**config.mk**
```make
export PLATFORM = ihp-sg13g2
export DESIGN_NAME = execute_flat
export DESIGN_NICKNAME = d
export VERILOG_FILES = /design/src/rtl/execute_if.sv /design/src/rtl/execute.sv /design/src/flat_wrapper.sv
export SDC_FILE = /design/constraint.sdc
export NUM_CORES = 1
export LEC_CHECK = 0
export BUFFER_PORTS_ARGS = -buffer_cell sg13g2_buf_4
export CAP_MARGIN = 10
export CORE_ASPECT_RATIO = 0.7
export CORE_MARGIN = 20
export CORE_UTILIZATION = 60
export CTS_BUF_LIST = sg13g2_buf_4 sg13g2_buf_8 sg13g2_buf_16
export DETAILED_ROUTE_END_ITERATION = 7
export PLACE_DENSITY = 0.9
export SYNTH_ARGS = -nofsm -noshare
export SYNTH_HDL_FRONTEND = slang
export SYNTH_SLANG_ARGS = --single-unit
```
**constraint.sdc**
```tcl
create_clock -name clk -period 4.5 [get_ports clk]
set_clock_uncertainty 0.1 [all_clocks]
set_input_delay 0 -clock clk [delete_from_list [all_inputs] [get_ports clk]]
set_output_delay 0 -clock clk [all_outputs]
set_load 0.03 [all_outputs]
```
**src/rtl/execute_if.sv**
```systemverilog
// Execute-stage bundle: decode->execute inputs, execute->memory outputs, stall/flush.
`ifndef ADDR_SIZE
`define ADDR_SIZE 31
`endif
`ifndef EX_WIDTH
`define EX_WIDTH 3
`endif
`ifndef REG_DATA_SIZE
`define REG_DATA_SIZE 31
`endif
`ifndef REG_ADDR_SIZE
`define REG_ADDR_SIZE 4
`endif
`ifndef EX_INSTR_MISALIGNED
`define EX_INSTR_MISALIGNED 4'd0
`endif
`ifndef EX_ILLEGAL_INSTR
`define EX_ILLEGAL_INSTR 4'd2
`endif

interface execute_if #(parameter int XLEN = 32);
  logic [`ADDR_SIZE:0]     PC_in;
  logic [`EX_WIDTH:0]      exception_in;
  logic                    exception_in_valid;
  logic                    pipeline_in_valid;
  logic [4:0]              opcode;
  logic [2:0]              funct;
  logic                    variant;
  logic [XLEN-1:0]         op1;
  logic [XLEN-1:0]         op2;
  logic [`REG_ADDR_SIZE:0] rd_addr;
  logic [XLEN-1:0]         offset;
  logic                    nop_instr;
  logic                    stall;
  logic                    flush;

  logic [`ADDR_SIZE:0]     PC_out;
  logic [`EX_WIDTH:0]      exception_out;
  logic                    exception_out_valid;
  logic                    pipeline_out_valid;
  logic [4:0]              opcode_out;
  logic [2:0]              funct_out;
  logic [XLEN-1:0]         result;
  logic [XLEN-1:0]         mem_addr;
  logic [XLEN-1:0]         store_data;
  logic [`REG_ADDR_SIZE:0] rd_addr_out;
  logic                    rd_write_en;
  logic                    branch_taken;
  logic [`ADDR_SIZE:0]     branch_target;
  logic                    stall_out;

  modport master (
    output PC_in, exception_in, exception_in_valid, pipeline_in_valid, opcode, funct,
           variant, op1, op2, rd_addr, offset, nop_instr, stall, flush,
    input  PC_out, exception_out, exception_out_valid, pipeline_out_valid, opcode_out,
           funct_out, result, mem_addr, store_data, rd_addr_out, rd_write_en,
           branch_taken, branch_target, stall_out
  );

  modport slave (
    input  PC_in, exception_in, exception_in_valid, pipeline_in_valid, opcode, funct,
           variant, op1, op2, rd_addr, offset, nop_instr, stall, flush,
    output PC_out, exception_out, exception_out_valid, pipeline_out_valid, opcode_out,
           funct_out, result, mem_addr, store_data, rd_addr_out, rd_write_en,
           branch_taken, branch_target, stall_out
  );
endinterface

```
**src/rtl/execute.sv**
```systemverilog
// Execute stage: ALU, branch/jump resolution, load/store address generation.
// Define SERIAL_SHIFT_EN for an iterative 1-bit/cycle shifter instead of the barrel shifter.
`ifndef ADDR_SIZE
`define ADDR_SIZE 31
`endif
`ifndef EX_WIDTH
`define EX_WIDTH 3
`endif
`ifndef REG_ADDR_SIZE
`define REG_ADDR_SIZE 4
`endif
`ifndef EX_INSTR_MISALIGNED
`define EX_INSTR_MISALIGNED 4'd0
`endif
`ifndef EX_ILLEGAL_INSTR
`define EX_ILLEGAL_INSTR 4'd2
`endif

module execute #(
  parameter int                  XLEN     = 32,
  parameter logic [`ADDR_SIZE:0] RESET_PC = '0
) (
  input logic      clk,
  input logic      reset,
  execute_if.slave bus
);
  localparam int AW = `ADDR_SIZE + 1;
  localparam logic [4:0] OP_LOAD   = 5'b00000, OP_STORE = 5'b01000, OP_BRANCH = 5'b11000,
                         OP_JALR   = 5'b11001, OP_JAL   = 5'b11011, OP_IMM    = 5'b00100,
                         OP_ARITH  = 5'b01100, OP_LUI   = 5'b01101, OP_AUIPC  = 5'b00101;

  logic [XLEN-1:0]    alu, n_result, n_mem_addr, n_store_data;
  logic [AW-1:0]      n_target;
  logic               n_taken, n_we, n_excv, br_cond;
  logic [`EX_WIDTH:0] n_exc;
  logic [4:0]         shamt;
  logic               is_alu;

  assign shamt  = bus.op2[4:0];
  assign is_alu = (bus.opcode == OP_ARITH) || (bus.opcode == OP_IMM);

  always_comb begin
    alu = '0;
    case (bus.funct)
      3'd0: alu = (bus.variant && bus.opcode == OP_ARITH) ? bus.op1 - bus.op2 : bus.op1 + bus.op2;
`ifndef SERIAL_SHIFT_EN
      3'd1: alu = bus.op1 << shamt;
      3'd5: alu = bus.variant ? $unsigned($signed(bus.op1) >>> shamt) : bus.op1 >> shamt;
`endif
      3'd2: alu = {{(XLEN-1){1'b0}}, $signed(bus.op1) < $signed(bus.op2)};
      3'd3: alu = {{(XLEN-1){1'b0}}, bus.op1 < bus.op2};
      3'd4: alu = bus.op1 ^ bus.op2;
      3'd6: alu = bus.op1 | bus.op2;
      3'd7: alu = bus.op1 & bus.op2;
      default: alu = '0;
    endcase
  end

  always_comb begin
    br_cond = 1'b0;
    case (bus.funct)
      3'd0: br_cond = (bus.op1 == bus.op2);
      3'd1: br_cond = (bus.op1 != bus.op2);
      3'd4: br_cond = ($signed(bus.op1) <  $signed(bus.op2));
      3'd5: br_cond = ($signed(bus.op1) >= $signed(bus.op2));
      3'd6: br_cond = (bus.op1 <  bus.op2);
      3'd7: br_cond = (bus.op1 >= bus.op2);
      default: br_cond = 1'b0;
    endcase
  end

  // Single-cycle result bundle derived straight from the decode inputs.
  always_comb begin
    n_result     = '0;
    n_mem_addr   = '0;
    n_store_data = '0;
    n_target     = '0;
    n_taken      = 1'b0;
    n_we         = 1'b0;
    n_excv       = 1'b0;
    n_exc        = '0;
    if (bus.exception_in_valid) begin
      n_excv = 1'b1;
      n_exc  = bus.exception_in;
    end else if (!bus.nop_instr) begin
      case (bus.opcode)
        OP_ARITH, OP_IMM: begin n_result = alu; n_we = 1'b1; end
        OP_LUI:   begin n_result = bus.op2; n_we = 1'b1; end
        OP_AUIPC: begin n_result = XLEN'(bus.PC_in + AW'(bus.op2)); n_we = 1'b1; end
        OP_JAL: begin
          n_target = bus.PC_in + AW'(bus.op2);
          n_taken  = 1'b1;
          n_result = XLEN'(bus.PC_in + AW'(4));
          n_we     = 1'b1;
        end
        OP_JALR: begin
          n_target = AW'(bus.op1 + bus.op2) & ~AW'(1);
          n_taken  = 1'b1;
          n_result = XLEN'(bus.PC_in + AW'(4));
          n_we     = 1'b1;
        end
        OP_BRANCH: begin
          if (bus.funct == 3'd2 || bus.funct == 3'd3) begin
            n_excv = 1'b1;
            n_exc  = `EX_ILLEGAL_INSTR;
          end else begin
            n_target = bus.PC_in + AW'(bus.offset);
            n_taken  = br_cond;
          end
        end
        OP_LOAD:  begin n_mem_addr = bus.op1 + bus.op2; n_we = 1'b1; end
        OP_STORE: begin n_mem_addr = bus.op1 + bus.offset; n_store_data = bus.op2; end
        default: ;
      endcase
      if (n_taken && n_target[1:0] != 2'b00) begin
        n_taken = 1'b0;
        n_we    = 1'b0;
        n_excv  = 1'b1;
        n_exc   = `EX_INSTR_MISALIGNED;
      end
    end
    if (bus.rd_addr == '0) n_we = 1'b0;
  end

  logic                    load_out, w_taken, w_we, w_excv;
  logic [XLEN-1:0]         w_result, w_mem_addr, w_store_data;
  logic [AW-1:0]           w_pc, w_target;
  logic [4:0]              w_op;
  logic [2:0]              w_funct;
  logic [`REG_ADDR_SIZE:0] w_rd;
  logic [`EX_WIDTH:0]      w_exc;

`ifdef SERIAL_SHIFT_EN
  typedef enum logic [1:0] {S_IDLE, S_SHIFT, S_DONE} state_t;
  state_t                  state, state_n;
  logic [XLEN-1:0]         sh_val, sh_next;
  logic [4:0]              sh_cnt;
  logic                    sh_right, sh_arith, is_shift, cap;
  logic [AW-1:0]           sh_pc;
  logic [4:0]              sh_op;
  logic [2:0]              sh_funct;
  logic [`REG_ADDR_SIZE:0] sh_rd;

  assign is_shift = is_alu && (bus.funct[1:0] == 2'b01) && !bus.exception_in_valid && !bus.nop_instr;
  assign cap      = (state == S_IDLE) && bus.pipeline_in_valid && is_shift;
  assign sh_next  = sh_right ? {sh_arith & sh_val[XLEN-1], sh_val[XLEN-1:1]}
                             : {sh_val[XLEN-2:0], 1'b0};
  // Decode keeps presenting the shift until DONE, so DONE must ignore its inputs.
  assign bus.stall_out = bus.stall || (state == S_SHIFT) || cap;

  always_ff @(posedge clk) begin
    if (reset) state <= S_IDLE;
    else       state <= state_n;
  end

  always_comb begin
    state_n = state;
    if (bus.flush) state_n = S_IDLE;
    else if (!bus.stall) begin
      case (state)
        S_IDLE:  if (cap) state_n = (shamt == 5'd0) ? S_DONE : S_SHIFT;
        S_SHIFT: if (sh_cnt == 5'd1) state_n = S_DONE;
        default: state_n = S_IDLE;
      endcase
    end
  end

  always_ff @(posedge clk) begin
    if (!bus.stall) begin
      if (cap) begin
        sh_val   <= bus.op1;
        sh_cnt   <= shamt;
        sh_right <= bus.funct[2];
        sh_arith <= bus.variant;
        sh_pc    <= bus.PC_in;
        sh_op    <= bus.opcode;
        sh_funct <= bus.funct;
        sh_rd    <= bus.rd_addr;
      end else if (state == S_SHIFT) begin
        sh_val <= sh_next;
        sh_cnt <= sh_cnt - 5'd1;
      end
    end
  end
`else
  assign bus.stall_out = bus.stall;
`endif

  always_comb begin
    load_out     = bus.pipeline_in_valid;
    w_pc         = bus.PC_in;
    w_op         = bus.opcode;
    w_funct      = bus.funct;
    w_rd         = bus.rd_addr;
    w_result     = n_result;
    w_mem_addr   = n_mem_addr;
    w_store_data = n_store_data;
    w_target     = n_target;
    w_taken      = n_taken;
    w_we         = n_we;
    w_excv       = n_excv;
    w_exc        = n_exc;
`ifdef SERIAL_SHIFT_EN
    if (state == S_DONE) begin
      load_out     = 1'b1;
      w_pc         = sh_pc;
      w_op         = sh_op;
      w_funct      = sh_funct;
      w_rd         = sh_rd;
      w_result     = sh_val;
      w_mem_addr   = '0;
      w_store_data = '0;
      w_target     = '0;
      w_taken      = 1'b0;
      w_we         = (sh_rd != '0);
      w_excv       = 1'b0;
      w_exc        = '0;
    end else if (state == S_SHIFT || is_shift) begin
      load_out = 1'b0;
    end
`else
    if (!is_alu) load_out = bus.pipeline_in_valid;
`endif
  end

  always_ff @(posedge clk) begin
    if (reset) begin
      bus.PC_out              <= RESET_PC;
      bus.exception_out       <= '0;
      bus.exception_out_valid <= 1'b0;
      bus.pipeline_out_valid  <= 1'b0;
      bus.opcode_out          <= '0;
      bus.funct_out           <= '0;
      bus.result              <= '0;
      bus.mem_addr            <= '0;
      bus.store_data          <= '0;
      bus.rd_addr_out         <= '0;
      bus.rd_write_en         <= 1'b0;
      bus.branch_taken        <= 1'b0;
      bus.branch_target       <= '0;
    end else if (bus.flush) begin
      bus.pipeline_out_valid <= 1'b0;
      bus.branch_taken       <= 1'b0;
    end else if (bus.stall) begin
      bus.branch_taken <= 1'b0;
    end else if (load_out) begin
      bus.PC_out              <= w_pc;
      bus.exception_out       <= w_exc;
      bus.exception_out_valid <= w_excv;
      bus.pipeline_out_valid  <= 1'b1;
      bus.opcode_out          <= w_op;
      bus.funct_out           <= w_funct;
      bus.result              <= w_result;
      bus.mem_addr            <= w_mem_addr;
      bus.store_data          <= w_store_data;
      bus.rd_addr_out         <= w_rd;
      bus.rd_write_en         <= w_we;
      bus.branch_taken        <= w_taken;
      bus.branch_target       <= w_target;
    end else begin
      bus.pipeline_out_valid <= 1'b0;
      bus.branch_taken       <= 1'b0;
    end
  end
endmodule

```
**src/flat_wrapper.sv**
```systemverilog
// flat-port wrapper written by rule: the top's interface ports become plain ports
module execute_flat 
#(
  parameter int                  XLEN     = 32,
  parameter logic [`ADDR_SIZE:0] RESET_PC = '0
)
  (clk, reset, bus_PC_in, bus_exception_in, bus_exception_in_valid, bus_pipeline_in_valid, bus_opcode, bus_funct, bus_variant, bus_op1, bus_op2, bus_rd_addr, bus_offset, bus_nop_instr, bus_stall, bus_flush, bus_PC_out, bus_exception_out, bus_exception_out_valid, bus_pipeline_out_valid, bus_opcode_out, bus_funct_out, bus_result, bus_mem_addr, bus_store_data, bus_rd_addr_out, bus_rd_write_en, bus_branch_taken, bus_branch_target, bus_stall_out);
  execute_if #(.XLEN(XLEN)) bus_i ();
  input logic clk;
  input logic reset;
  input wire logic [$bits(bus_i.PC_in)-1:0] bus_PC_in;
  input wire logic [$bits(bus_i.exception_in)-1:0] bus_exception_in;
  input wire logic [$bits(bus_i.exception_in_valid)-1:0] bus_exception_in_valid;
  input wire logic [$bits(bus_i.pipeline_in_valid)-1:0] bus_pipeline_in_valid;
  input wire logic [$bits(bus_i.opcode)-1:0] bus_opcode;
  input wire logic [$bits(bus_i.funct)-1:0] bus_funct;
  input wire logic [$bits(bus_i.variant)-1:0] bus_variant;
  input wire logic [$bits(bus_i.op1)-1:0] bus_op1;
  input wire logic [$bits(bus_i.op2)-1:0] bus_op2;
  input wire logic [$bits(bus_i.rd_addr)-1:0] bus_rd_addr;
  input wire logic [$bits(bus_i.offset)-1:0] bus_offset;
  input wire logic [$bits(bus_i.nop_instr)-1:0] bus_nop_instr;
  input wire logic [$bits(bus_i.stall)-1:0] bus_stall;
  input wire logic [$bits(bus_i.flush)-1:0] bus_flush;
  output wire logic [$bits(bus_i.PC_out)-1:0] bus_PC_out;
  output wire logic [$bits(bus_i.exception_out)-1:0] bus_exception_out;
  output wire logic [$bits(bus_i.exception_out_valid)-1:0] bus_exception_out_valid;
  output wire logic [$bits(bus_i.pipeline_out_valid)-1:0] bus_pipeline_out_valid;
  output wire logic [$bits(bus_i.opcode_out)-1:0] bus_opcode_out;
  output wire logic [$bits(bus_i.funct_out)-1:0] bus_funct_out;
  output wire logic [$bits(bus_i.result)-1:0] bus_result;
  output wire logic [$bits(bus_i.mem_addr)-1:0] bus_mem_addr;
  output wire logic [$bits(bus_i.store_data)-1:0] bus_store_data;
  output wire logic [$bits(bus_i.rd_addr_out)-1:0] bus_rd_addr_out;
  output wire logic [$bits(bus_i.rd_write_en)-1:0] bus_rd_write_en;
  output wire logic [$bits(bus_i.branch_taken)-1:0] bus_branch_taken;
  output wire logic [$bits(bus_i.branch_target)-1:0] bus_branch_target;
  output wire logic [$bits(bus_i.stall_out)-1:0] bus_stall_out;
  assign bus_i.PC_in = bus_PC_in;
  assign bus_i.exception_in = bus_exception_in;
  assign bus_i.exception_in_valid = bus_exception_in_valid;
  assign bus_i.pipeline_in_valid = bus_pipeline_in_valid;
  assign bus_i.opcode = bus_opcode;
  assign bus_i.funct = bus_funct;
  assign bus_i.variant = bus_variant;
  assign bus_i.op1 = bus_op1;
  assign bus_i.op2 = bus_op2;
  assign bus_i.rd_addr = bus_rd_addr;
  assign bus_i.offset = bus_offset;
  assign bus_i.nop_instr = bus_nop_instr;
  assign bus_i.stall = bus_stall;
  assign bus_i.flush = bus_flush;
  assign bus_PC_out = bus_i.PC_out;
  assign bus_exception_out = bus_i.exception_out;
  assign bus_exception_out_valid = bus_i.exception_out_valid;
  assign bus_pipeline_out_valid = bus_i.pipeline_out_valid;
  assign bus_opcode_out = bus_i.opcode_out;
  assign bus_funct_out = bus_i.funct_out;
  assign bus_result = bus_i.result;
  assign bus_mem_addr = bus_i.mem_addr;
  assign bus_store_data = bus_i.store_data;
  assign bus_rd_addr_out = bus_i.rd_addr_out;
  assign bus_rd_write_en = bus_i.rd_write_en;
  assign bus_branch_taken = bus_i.branch_taken;
  assign bus_branch_target = bus_i.branch_target;
  assign bus_stall_out = bus_i.stall_out;
  execute #(.XLEN(XLEN), .RESET_PC(RESET_PC)) u_core (.clk(clk), .reset(reset), .bus(bus_i));
endmodule
```
# After elaboration in Yosys (flattened, before gate mapping)
# Index checks and enable logic that the tools add are counted.
dict set report totals {
  word_cells 101
  rom_bits 0
  latch_bits 0
  ram_bits 0
  mem_count 0
  regBits 181
  out_inout_bits 182
}
dict set report op_classes {
  addsub 6
  div 0
  eq_ne 17
  n_mul 0
  bitwise_logic 6
  mux 39
  magnitude_cmp 4
  n_reduce_logical 13
  shifts 3
}
# op count
set ops {}
lappend ops {{32-bit two-way mux} 14}
lappend ops {{32-bit case mux with 8 select lines} 1}
lappend ops {{32-bit adder} 4}
lappend ops {{32-bit case mux with 4 select lines} 1}
lappend ops {{32-bit case mux with 3 select lines} 1}
lappend ops {{32-bit >= comparator} 2}
lappend ops {{32-bit < comparator} 2}
lappend ops {{32-bit case mux with 2 select lines} 1}
lappend ops {{32-bit by 3-bit adder with 32-bit output (second input constant)} 1}
lappend ops {{32-bit AND} 1}
lappend ops {{32-bit == test} 1}
lappend ops {{32-bit != test} 1}
lappend ops {{32-bit bitwise OR} 1}
lappend ops {{32-bit by 5-bit left shift with 32-bit output} 1}
lappend ops {{32-bit by 5-bit >> shifter with 32-bit output} 1}
lappend ops {{32-bit by 5-bit >>> shifter with 32-bit output} 1}
lappend ops {{32-bit subtractor} 1}
lappend ops {{32-bit XOR} 1}
lappend ops {{4-bit two-way mux} 4}
lappend ops {{5-bit by 4-bit == test with 1-bit output (second input constant)} 3}
lappend ops {{5-bit == test (second input constant)} 3}
lappend ops {{1-bit two-way mux} 14}
lappend ops {{7-bit OR reduction} 2}
lappend ops {{3-bit == test (second input constant)} 4}
lappend ops {{other kinds (14)} 22}

# Logic depth before layout (Yosys ltp)
# Gate-level depths: netlist (run 1).
dict set report depth {
  ltp_word 12
  ltp_mapped 21
  depth_no_buf 13
}

# Worst setup path after synthesis (run 1)
# No wires, ideal clock.
dict set report synth_path {
  kind {input-to-reg}
  from {input port bus_PC_in[4]}
  to {register u_core.bus.result[31] (netlist name)}
  required_ns 4.262
  stages 21
  t_arrival_ns 2.268
  setup_slack_ns 1.994
  path_buffers 8
  setup_ns 0.138
  cell_sequence {buf_4 and4_1 buf_8 and4_1 buf_8 and3_1 buf_2 and3_1 buf_2 nand3_1 buf_4 nor3_2 and4_1 buf_8 and3_2 buf_8 nand4_1 and3_1 or3_1 a21oi_2 a221oi_1}
}
dict set report synth_via {
  elab_chain_cells 4
  word_cells_on_any_way 5
  cone_classes {add/sub (2); mux (3)}
}
# element line
set synth_rtl {}
lappend synth_rtl {{from (decl)} flat_wrapper.sv:11} ;# input wire logic [$bits(bus_i.PC_in)-1:0] bus_PC_in;
lappend synth_rtl {{32-bit adder or 32-bit by 3-bit adder with 32-bit output (tied branches)} {execute.sv:89, execute.sv:93, execute.sv:99}}
lappend synth_rtl {{32-bit case mux with 4 select lines *} execute.sv:86} ;# case (bus.opcode)
lappend synth_rtl {{32-bit two-way mux *} execute.sv:85} ;# end else if (!bus.nop_instr) begin
lappend synth_rtl {{32-bit two-way mux *} execute.sv:82} ;# if (bus.exception_in_valid) begin
# Mark *: on every way between the ends. The rest lies on a longest branch, timed or not.
# A chain may end at the register's enable or synchronous reset.

# Worst setup path in the final report (run 1)
dict set report layout_path {
  from {input port bus_PC_in[3]}
  to {register u_core.bus.branch_target[31] (netlist name)}
}
dict set report layout_via {
  elab_chain_cells 7
  word_cells_on_any_way 8
  cone_classes {add/sub (2); mux (6)}
}
# element line
set layout_rtl {}
lappend layout_rtl {{32-bit adder} execute.sv:107} ;# n_target = bus.PC_in + AW'(bus.offset);
lappend layout_rtl {{32-bit two-way mux} execute.sv:103} ;# if (bus.funct == 3'd2 || bus.funct == 3'd3) begin
lappend layout_rtl {{32-bit case mux with 3 select lines *} execute.sv:86}
lappend layout_rtl {{32-bit two-way mux *} execute.sv:85}
lappend layout_rtl {{32-bit two-way mux *} execute.sv:82}
lappend layout_rtl {{32-bit two-way mux *} execute.sv:85}
lappend layout_rtl {{32-bit two-way mux *} execute.sv:82}
# Mark *: on every way between the ends. The rest lies on a longest branch, timed or not. The select of a mux whose other input is x is not followed.

==> flow_summary.yaml, run 1 <==
status:
  outcome: "finished with violations"
  violations: "max-fanout violations"
timing:
  slew_headroom: 0.564
  final.setup.tns_ns: 0
  slew_violations: 0
  finalSetupViolCount: 0
  period_minus_slack_ns: 3.82
  rsz0062_at_grt: "no"
  finalCritPeriodShare: 0.849
  hold_violations: 0
  max_slew.worst_pin.slew_ns: 1.09
  drv_fanout: 1
  max_freq_mhz: 262
drt:
  wl_um: 143000
  vias: 29500
  drtIter0Drc: 3486
  final_antenna_net_count: 0
  dr.pass1.iters: 7
  drc: 0
  post_drt_wl_per_cell_um: 34.8
  routed-wl-metal3_um: 67300
  vias_per_cell: 7.18
  metal2Wirelength_um: 53800
  route.metal4.wl_um: 16800
yosys:
  synth_seq_cells: 181
  synthCells: 3525
  synth_seq_area_share: 0.214
  synth_cell_types: 41
  syn_avg_cell_area_um2: 11.8
  synth_area_um2: 41500
  synth_compound_area_frac: 0.251
  synth_top_flop_cell: "dfrbpq_1"
  synth_comb_area_leader: "simple AND/OR/NAND/NOR gates"
  yosysTopAreaCellShare: 0.214
  synth_area_leaders: "dfrbpq_1 (21%), xnor2_1 (8.1%), o21ai_1 (7.6%), nand2_1 (7.3%), a21oi_1 (7.0%)"
  synthMuxAreaShare: 0.0568
  yosys.area_share.xor_xnor: 0.103
  synth_warnings: 1
  yosys.area.top_type: "dfrbpq_1"
  synthSimpleGateAreaFrac: 0.267
power_and_ir_drop:
  combPwrFrac: 0.263
  vdd_drop_max_mv: 4.71
  seqPwrFrac: 0.362
  p_total_mw: 6.09
  p_int_mw: 4.39
  p_sw_frac: 0.279
  power_frac_clock: 0.375
  leakage_nw: 1430
  switching_power_mw: 1.70
  power-per-cell-area_nw_per_um2: 121
clock_tree:
  h-tree-depth: 5
  insertion_delay_ns: 0.31
  cts_max_path_buffers: 3
  postCtsSetupBuffers: 0
  cts_made_buffers: 49
  cts_hold_buf: 112
  cts.sinks: 181
  clk_pin_slew_ns: 0.02
  cts_tree: "built"
  ctsResizeCount: 0
  root_buffer: "buf_16"
finish:
  nNetsFinal: 4254
  fill_cells: 3146
  drive_above_1_share: 0.0971
  instances_no_fill: 4110
  stdcell_area_um2: 50500
  area_growth_pct: 21.7
  diodes: 0
grt:
  grt_pass1_vias: 27300
  track_usage: 0.194
  antenna_found_initial: 0
  grt_max_degree: 17
  grt_overflow: 0
  grt_pass1_wl_um: 207000
placement:
  dp.cells: 3935
  io_buffers: 334
  hpwl_um: 114000
  place_area_um2: 46300
  place.gp.congestion: 0.650
floorplan:
  rows: 57
  core_um2: 67600
  die_area_um2: 92100
  initial_utilization: 0.613
  dieHeight_um: 260
  die_x_um: 354
  num_io_pins: 335
  nWellTaps: 0
critical_path:
  path_class: "in -> reg"
  required_ns: 4.58
  end_kind: "flop"
  arrival_ns: 3.90
  crit_path_start_kind: "primary input"
  critPathMaxFanout: 8
job:
  maxCapViolCount: 0
worst_hold_path:
  hold_class: "in -> reg"
## synth_stat cells (all sizes together), types with 110 or more instances
library cell    n
a22oi         171
nor2          387
o21ai         346
nand3         121
a21oi         322
inv           119
mux2          113
a221oi        110
buf           453
xnor2         231
nand2         420
dfrbpq        181
## worst max-delay path: stages
cell and delay [ns]:
dlygate4sd3_1 0.35, buf_4 0.11, buf_1 0.19, xnor2_1 0.18, nor3_1 0.08, a21oi_1 0.28
nand3b_1 0.21, nand3b_1 0.11, nand4_1 0.37, nand3_1 0.27, a221oi_1 0.28, nor4_1 0.19
nor3_1 0.11, a221oi_1 0.16, or3_1 0.15, dlygate4sd3_1 0.38, nand3_1 0.08, dlygate4sd3_1 0.39
## cell families (layout without fill, tap and decap cells)
group,after synthesis,after routing
flip-flops,181,181
buffers and inverters,572,977
other,1,181
XOR/XNOR,293,293
multiplexers,121,121
AND/OR/NAND/NOR,1338,1338
AO/OA/AOI/OAI,1019,1019
## per-stage QoR
stage	hold WS [ns]	utilization	setup WS, ns
final	0.0369	0.747	0.678
after global routing	0.0351	0.747	0.567
after CTS	0.000899	0.746	0.936
after detailed placement	0.0496	0.685	1.40
after global placement	0.0485	0.685	1.47
after floorplan	0.00576	-	1.99
## path summary, 6_finish.rpt
| path | start | to | slack [ns] | cells past startpoint |
|---|---|---|---|---|
| worst max register to register | u_core.bus.branch_target[31] | u_core.bus.branch_target[31] | 2.82 | 7 |
| worst max-delay path | bus_PC_in[3] | u_core.bus.branch_target[31] | 0.68 | 18 |
| worst min-delay path | bus_offset[0] | u_core.bus.mem_addr[1] | 0.04 | 7 |
| worst min register to register | u_core.bus.mem_addr[26] | u_core.bus.mem_addr[26] | 0.18 | 2 |
## placed cells by master (no fill, tap or decap), types with 2 or more instances in the layout
cell	netlist	layout
and2_1	66	66
nand4_1	32	32
and4_1	6	6
o21ai_1	346	346
nand2_1	418	418
mux4_1	8	8
nor4_1	23	23
nor3_2	3	3
or3_1	16	16
nor3_1	94	94
a221oi_1	110	110
a21o_1	69	69
nor2_1	386	386
inv_1	118	129
a21oi_1	319	319
a21oi_2	3	3
mux2_1	113	113
nand2b_1	40	40
xnor2_1	231	231
xor2_1	62	62
tiehi	1	181
and3_2	2	2
a22oi_1	171	171
nor2b_1	39	39
or2_1	45	45
dlygate4sd3_1	0	115
dfrbpq_1	181	181
buf_16	1	49
nand3b_1	14	14
buf_4	28	334
nand3_1	121	121
and3_1	22	22
or4_1	6	6
buf_1	342	348
nand2_2	2	2
## sequential cells by signal (all words and copies together) (netlist names)
name and cells:
u_core.bus.exception_out_valid 1, u_core.bus.branch_target 32, u_core.bus.exception_out 4, u_core.bus.rd_addr_out 5
u_core.bus.opcode_out 5, u_core.bus.PC_out 32, u_core.bus.store_data 32, u_core.bus.result 32
u_core.bus.branch_taken 1, u_core.bus.rd_write_en 1, u_core.bus.mem_addr 32, u_core.bus.funct_out 3
u_core.bus.pipeline_out_valid 1
## per-layer routing
metal / vias to the layer above / part of all wire / track usage
Metal5: - / 0.036 / 0.0150
Metal4: 344 / 0.12 / 0.0139
Metal3: 2733 / 0.47 / 0.342
Metal2: 13200 / 0.38 / 0.410
Metal1: 13200 / - / -
## layout make-up
type / count / area [um2] / share of cell area
repair buffers: 798 / 9260 / 0.183
flip-flops and latches: 181 / 8870 / 0.176
clock buffers: 49 / 2220 / 0.0440
tie cells: 181 / 1310 / 0.0260
clock inverters: 11 / 59.9 / 0.00119
inverters: 119 / 650 / 0.0129
multi-input cells: 2771 / 28100 / 0.557
## power by group through the flow
| stage | combinational, mW | clock, mW | sequential (mW) |
|---|---|---|---|
| 5_1_grt | 1.68 | 2.35 | 2.21 |
| 4_1_cts | 1.51 | 2.27 | 2.21 |
| 2_1_floorplan | 1.04 | 0 | 2.24 |
| 3_5_place_dp | 1.44 | 0 | 2.22 |
| 6_report | 1.60 | 2.29 | 2.21 |
| 3_3_place_gp | 1.41 | 0 | 2.22 |
Power figures use the tool's default switching activity.
==> run 2, diff against run 1 <==
Settings changed: ABC_AREA set to 1, CORE_UTILIZATION 60 to 55, PLACE_DENSITY 0.9 to 0.88.
Clock period 4.5 ns to 3.1 ns, I/O delays scaled along.
==> run 2 against run 1 <==
  * Design area rose by 0.56%
  * Sequential power is 46% higher
  * Die area increased by 1.9%
  * Largest power group unchanged
  * Critical path depth grew 21
  * Via count rose by 0.75%
  * The run ends with max-fanout violations, negative setup slack unresolved
  * Synthesized area down 6.3%
  * Global-route usage is 1.7 points lower
  * Critical endpoint is now u_core.bus.branch_target[28]
  * Worst hold slack improved by 0.012 ns
  * Largest cell class unchanged
  * Clock power is 44% higher
  * Critical path type unchanged
  * Routed wire length shrank 2.4%
  * Non-clock buffer count grew 260
==> flow_summary.yaml, run 2 <==
timing:
  final.setup.tns_ns: -2.83
  finalSetupViolCount: 21
  setup_ws_ns: -0.300
  hold_violations: 0
  period_minus_slack_ns: 3.40
  max_freq_mhz: 294
  slew_headroom: 0.692
  max_slew.worst_pin.slew_ns: 0.772
  rsz0062_at_grt: "yes"
  drv_fanout: 1
  finalCritPeriodShare: 1.10
  slew_violations: 0
finish:
  nNetsFinal: 4746
  final_common_cell: "nand2_1"
  drive_above_1_share: 0.164
  diodes: 0
  stdcell_area_um2: 50800
  final_cell_mix: "nand2_1 (838), buf_1 (601), a21oi_1 (403)"
  instances_no_fill: 4602
  area_growth_pct: 30.6
drt:
  final_antenna_net_count: 0
  vias: 29700
  drc: 0
  post_drt_wl_per_cell_um: 30.3
  drtIter0Drc: 3092
  vias_per_cell: 6.46
  metal2Wirelength_um: 56600
  route.metal4.wl_um: 22200
  wl_um: 140000
  routed-wl-metal3_um: 59100
  dr.pass1.iters: 5
yosys:
  synth.most_common_cell: "nand2_1"
  synth_area_leaders: "dfrbpq_1 (23%), nand2_1 (17%), a21oi_1 (9.8%), o21ai_1 (6.3%), inv_1 (5.3%)"
  synth_area_um2: 38900
  synth_cell_types: 40
  synthCells: 3557
  synth_compound_area_frac: 0.202
  synthSimpleGateAreaFrac: 0.371
  yosysTopAreaCellShare: 0.228
  syn_avg_cell_area_um2: 10.9
  yosys.area.top_type: "dfrbpq_1"
  synthMuxAreaShare: 0.00933
  yosys.area_share.xor_xnor: 0.0258
  synth_comb_area_leader: "simple AND/OR/NAND/NOR gates"
  synth_seq_cells: 181
  synth_seq_area_share: 0.228
  synth_warnings: 1
  synth_top_flop_cell: "dfrbpq_1"
  synth.top_cells.by_count: "nand2_1 (918), a21oi_1 (422), inv_1 (381)"
critical_path:
  crit_path_start_kind: "primary input"
  slowest_delay_ns: 0.17
  end_kind: "flop"
  required_ns: 3.15
  crit_slowest_cell: "nand3_1"
  path_class: "in -> reg"
  arrival_ns: 3.45
  cp_common_cell: "nand3_1"
  critPathMaxFanout: 3
job:
  maxCapViolCount: 0
floorplan:
  nWellTaps: 0
  die_x_um: 358
  rows: 58
  die_area_um2: 93900
  core_um2: 69600
  dieHeight_um: 262
  initial_utilization: 0.559
  num_io_pins: 335
grt:
  grt_max_degree: 17
  grt_pass1_wl_um: 192000
  grt_pass1_vias: 26500
  track_usage: 0.177
  antenna_found_initial: 0
  grt_overflow: 0
power_and_ir_drop:
  power-per-cell-area_nw_per_um2: 169
  leakage_nw: 1580
  vdd_drop_max_mv: 10.7
  p_total_mw: 8.57
status:
  violations: "max-fanout violations, negative setup slack"
  outcome: "finished with violations"
clock_tree:
  cts.sinks: 181
  h-tree-depth: 5
  cts_max_path_buffers: 3
  root_buffer: "buf_16"
  cts_made_buffers: 49
  clk_pin_slew_ns: 0.02
  cts_tree: "built"
  insertion_delay_ns: 0.30
placement:
  place.gp.congestion: 0.637
  place_area_um2: 45100
  io_buffers: 334
  dp.cells: 4311
  hpwl_um: 103000
worst_hold_path:
  hold_class: "in -> reg"
==> run 2: metrics by stage <==
step / setup WS (ns) / utilization / hold slack (ns)
floorplan: -0.145 / - / -0.0413
global placement: -0.225 / 0.648 / 0.0371
detailed placement: -0.332 / 0.648 / 0.0377
CTS: 0.0281 / 0.703 / 0.00215
global route: -0.353 / 0.730 / 0.00410
finish: -0.300 / 0.730 / 0.0491
==> run 2: per-layer routing <==
layer   track usage  share of wire
Metal4       0.0330           0.16
Metal2        0.403           0.41
Metal3        0.283           0.42
Metal5      0.00339          0.013
==> run 2: power breakdown <==
| part | switching (mW) | internal (mW) |
|---|---|---|
| Clock | 0.992 | 2.30 |
| Sequential | 0.0158 | 3.21 |
| Combinational | 1.26 | 0.786 |
==> run 2: what timing repair did <==
item / CTS / global route
hold buffers: 94 / 1
setup endpoints to repair: 0 / 27
hold endpoints to repair: 110 / 1
gates resized for setup: 0 / 176
setup buffers: 0 / 144
==> run 2: cells by family (layout without fill, tap and decap cells) <==
logic type,Yosys count,after routing
flops,181,181
other cells,1,181
simple gates,1753,1753
xor+xnor,69,69
compound gates,826,826
buf+inv,707,1572
mux,20,20
==> run 2: critical path, delay by kind of cell <==
family                 cells  cell delay, ns
buffers and inverters      4            0.24
and+or+nand+nor           31            2.89
AOI/OAI and AO/OA          4            0.33
==> run 2: path summary, 6_finish.rpt <==
kind,slack [ns],cells past startpoint,endpoint,start
setup / recovery,-0.30,39,u_core.bus.branch_target[28],bus_offset[0]
hold / removal,0.05,4,u_core.bus.PC_out[0],bus_PC_in[0]
setup reg to reg,2.11,3,u_core.bus.exception_out[2],u_core.bus.exception_out[2]
hold reg to reg,0.20,2,u_core.bus.branch_target[5],u_core.bus.branch_target[5]
==> run 2: cell type report <==
cell class | instances | area (um2)
clock buffers | 49 | 2220
clock inverters | 11 | 59.9
fillers | 3194 | 18800
inverters | 454 | 2790
multi-input cells | 2668 | 24100
flip-flops and latches | 181 | 8870
tie cells | 181 | 1310
repair buffers | 1058 | 11400
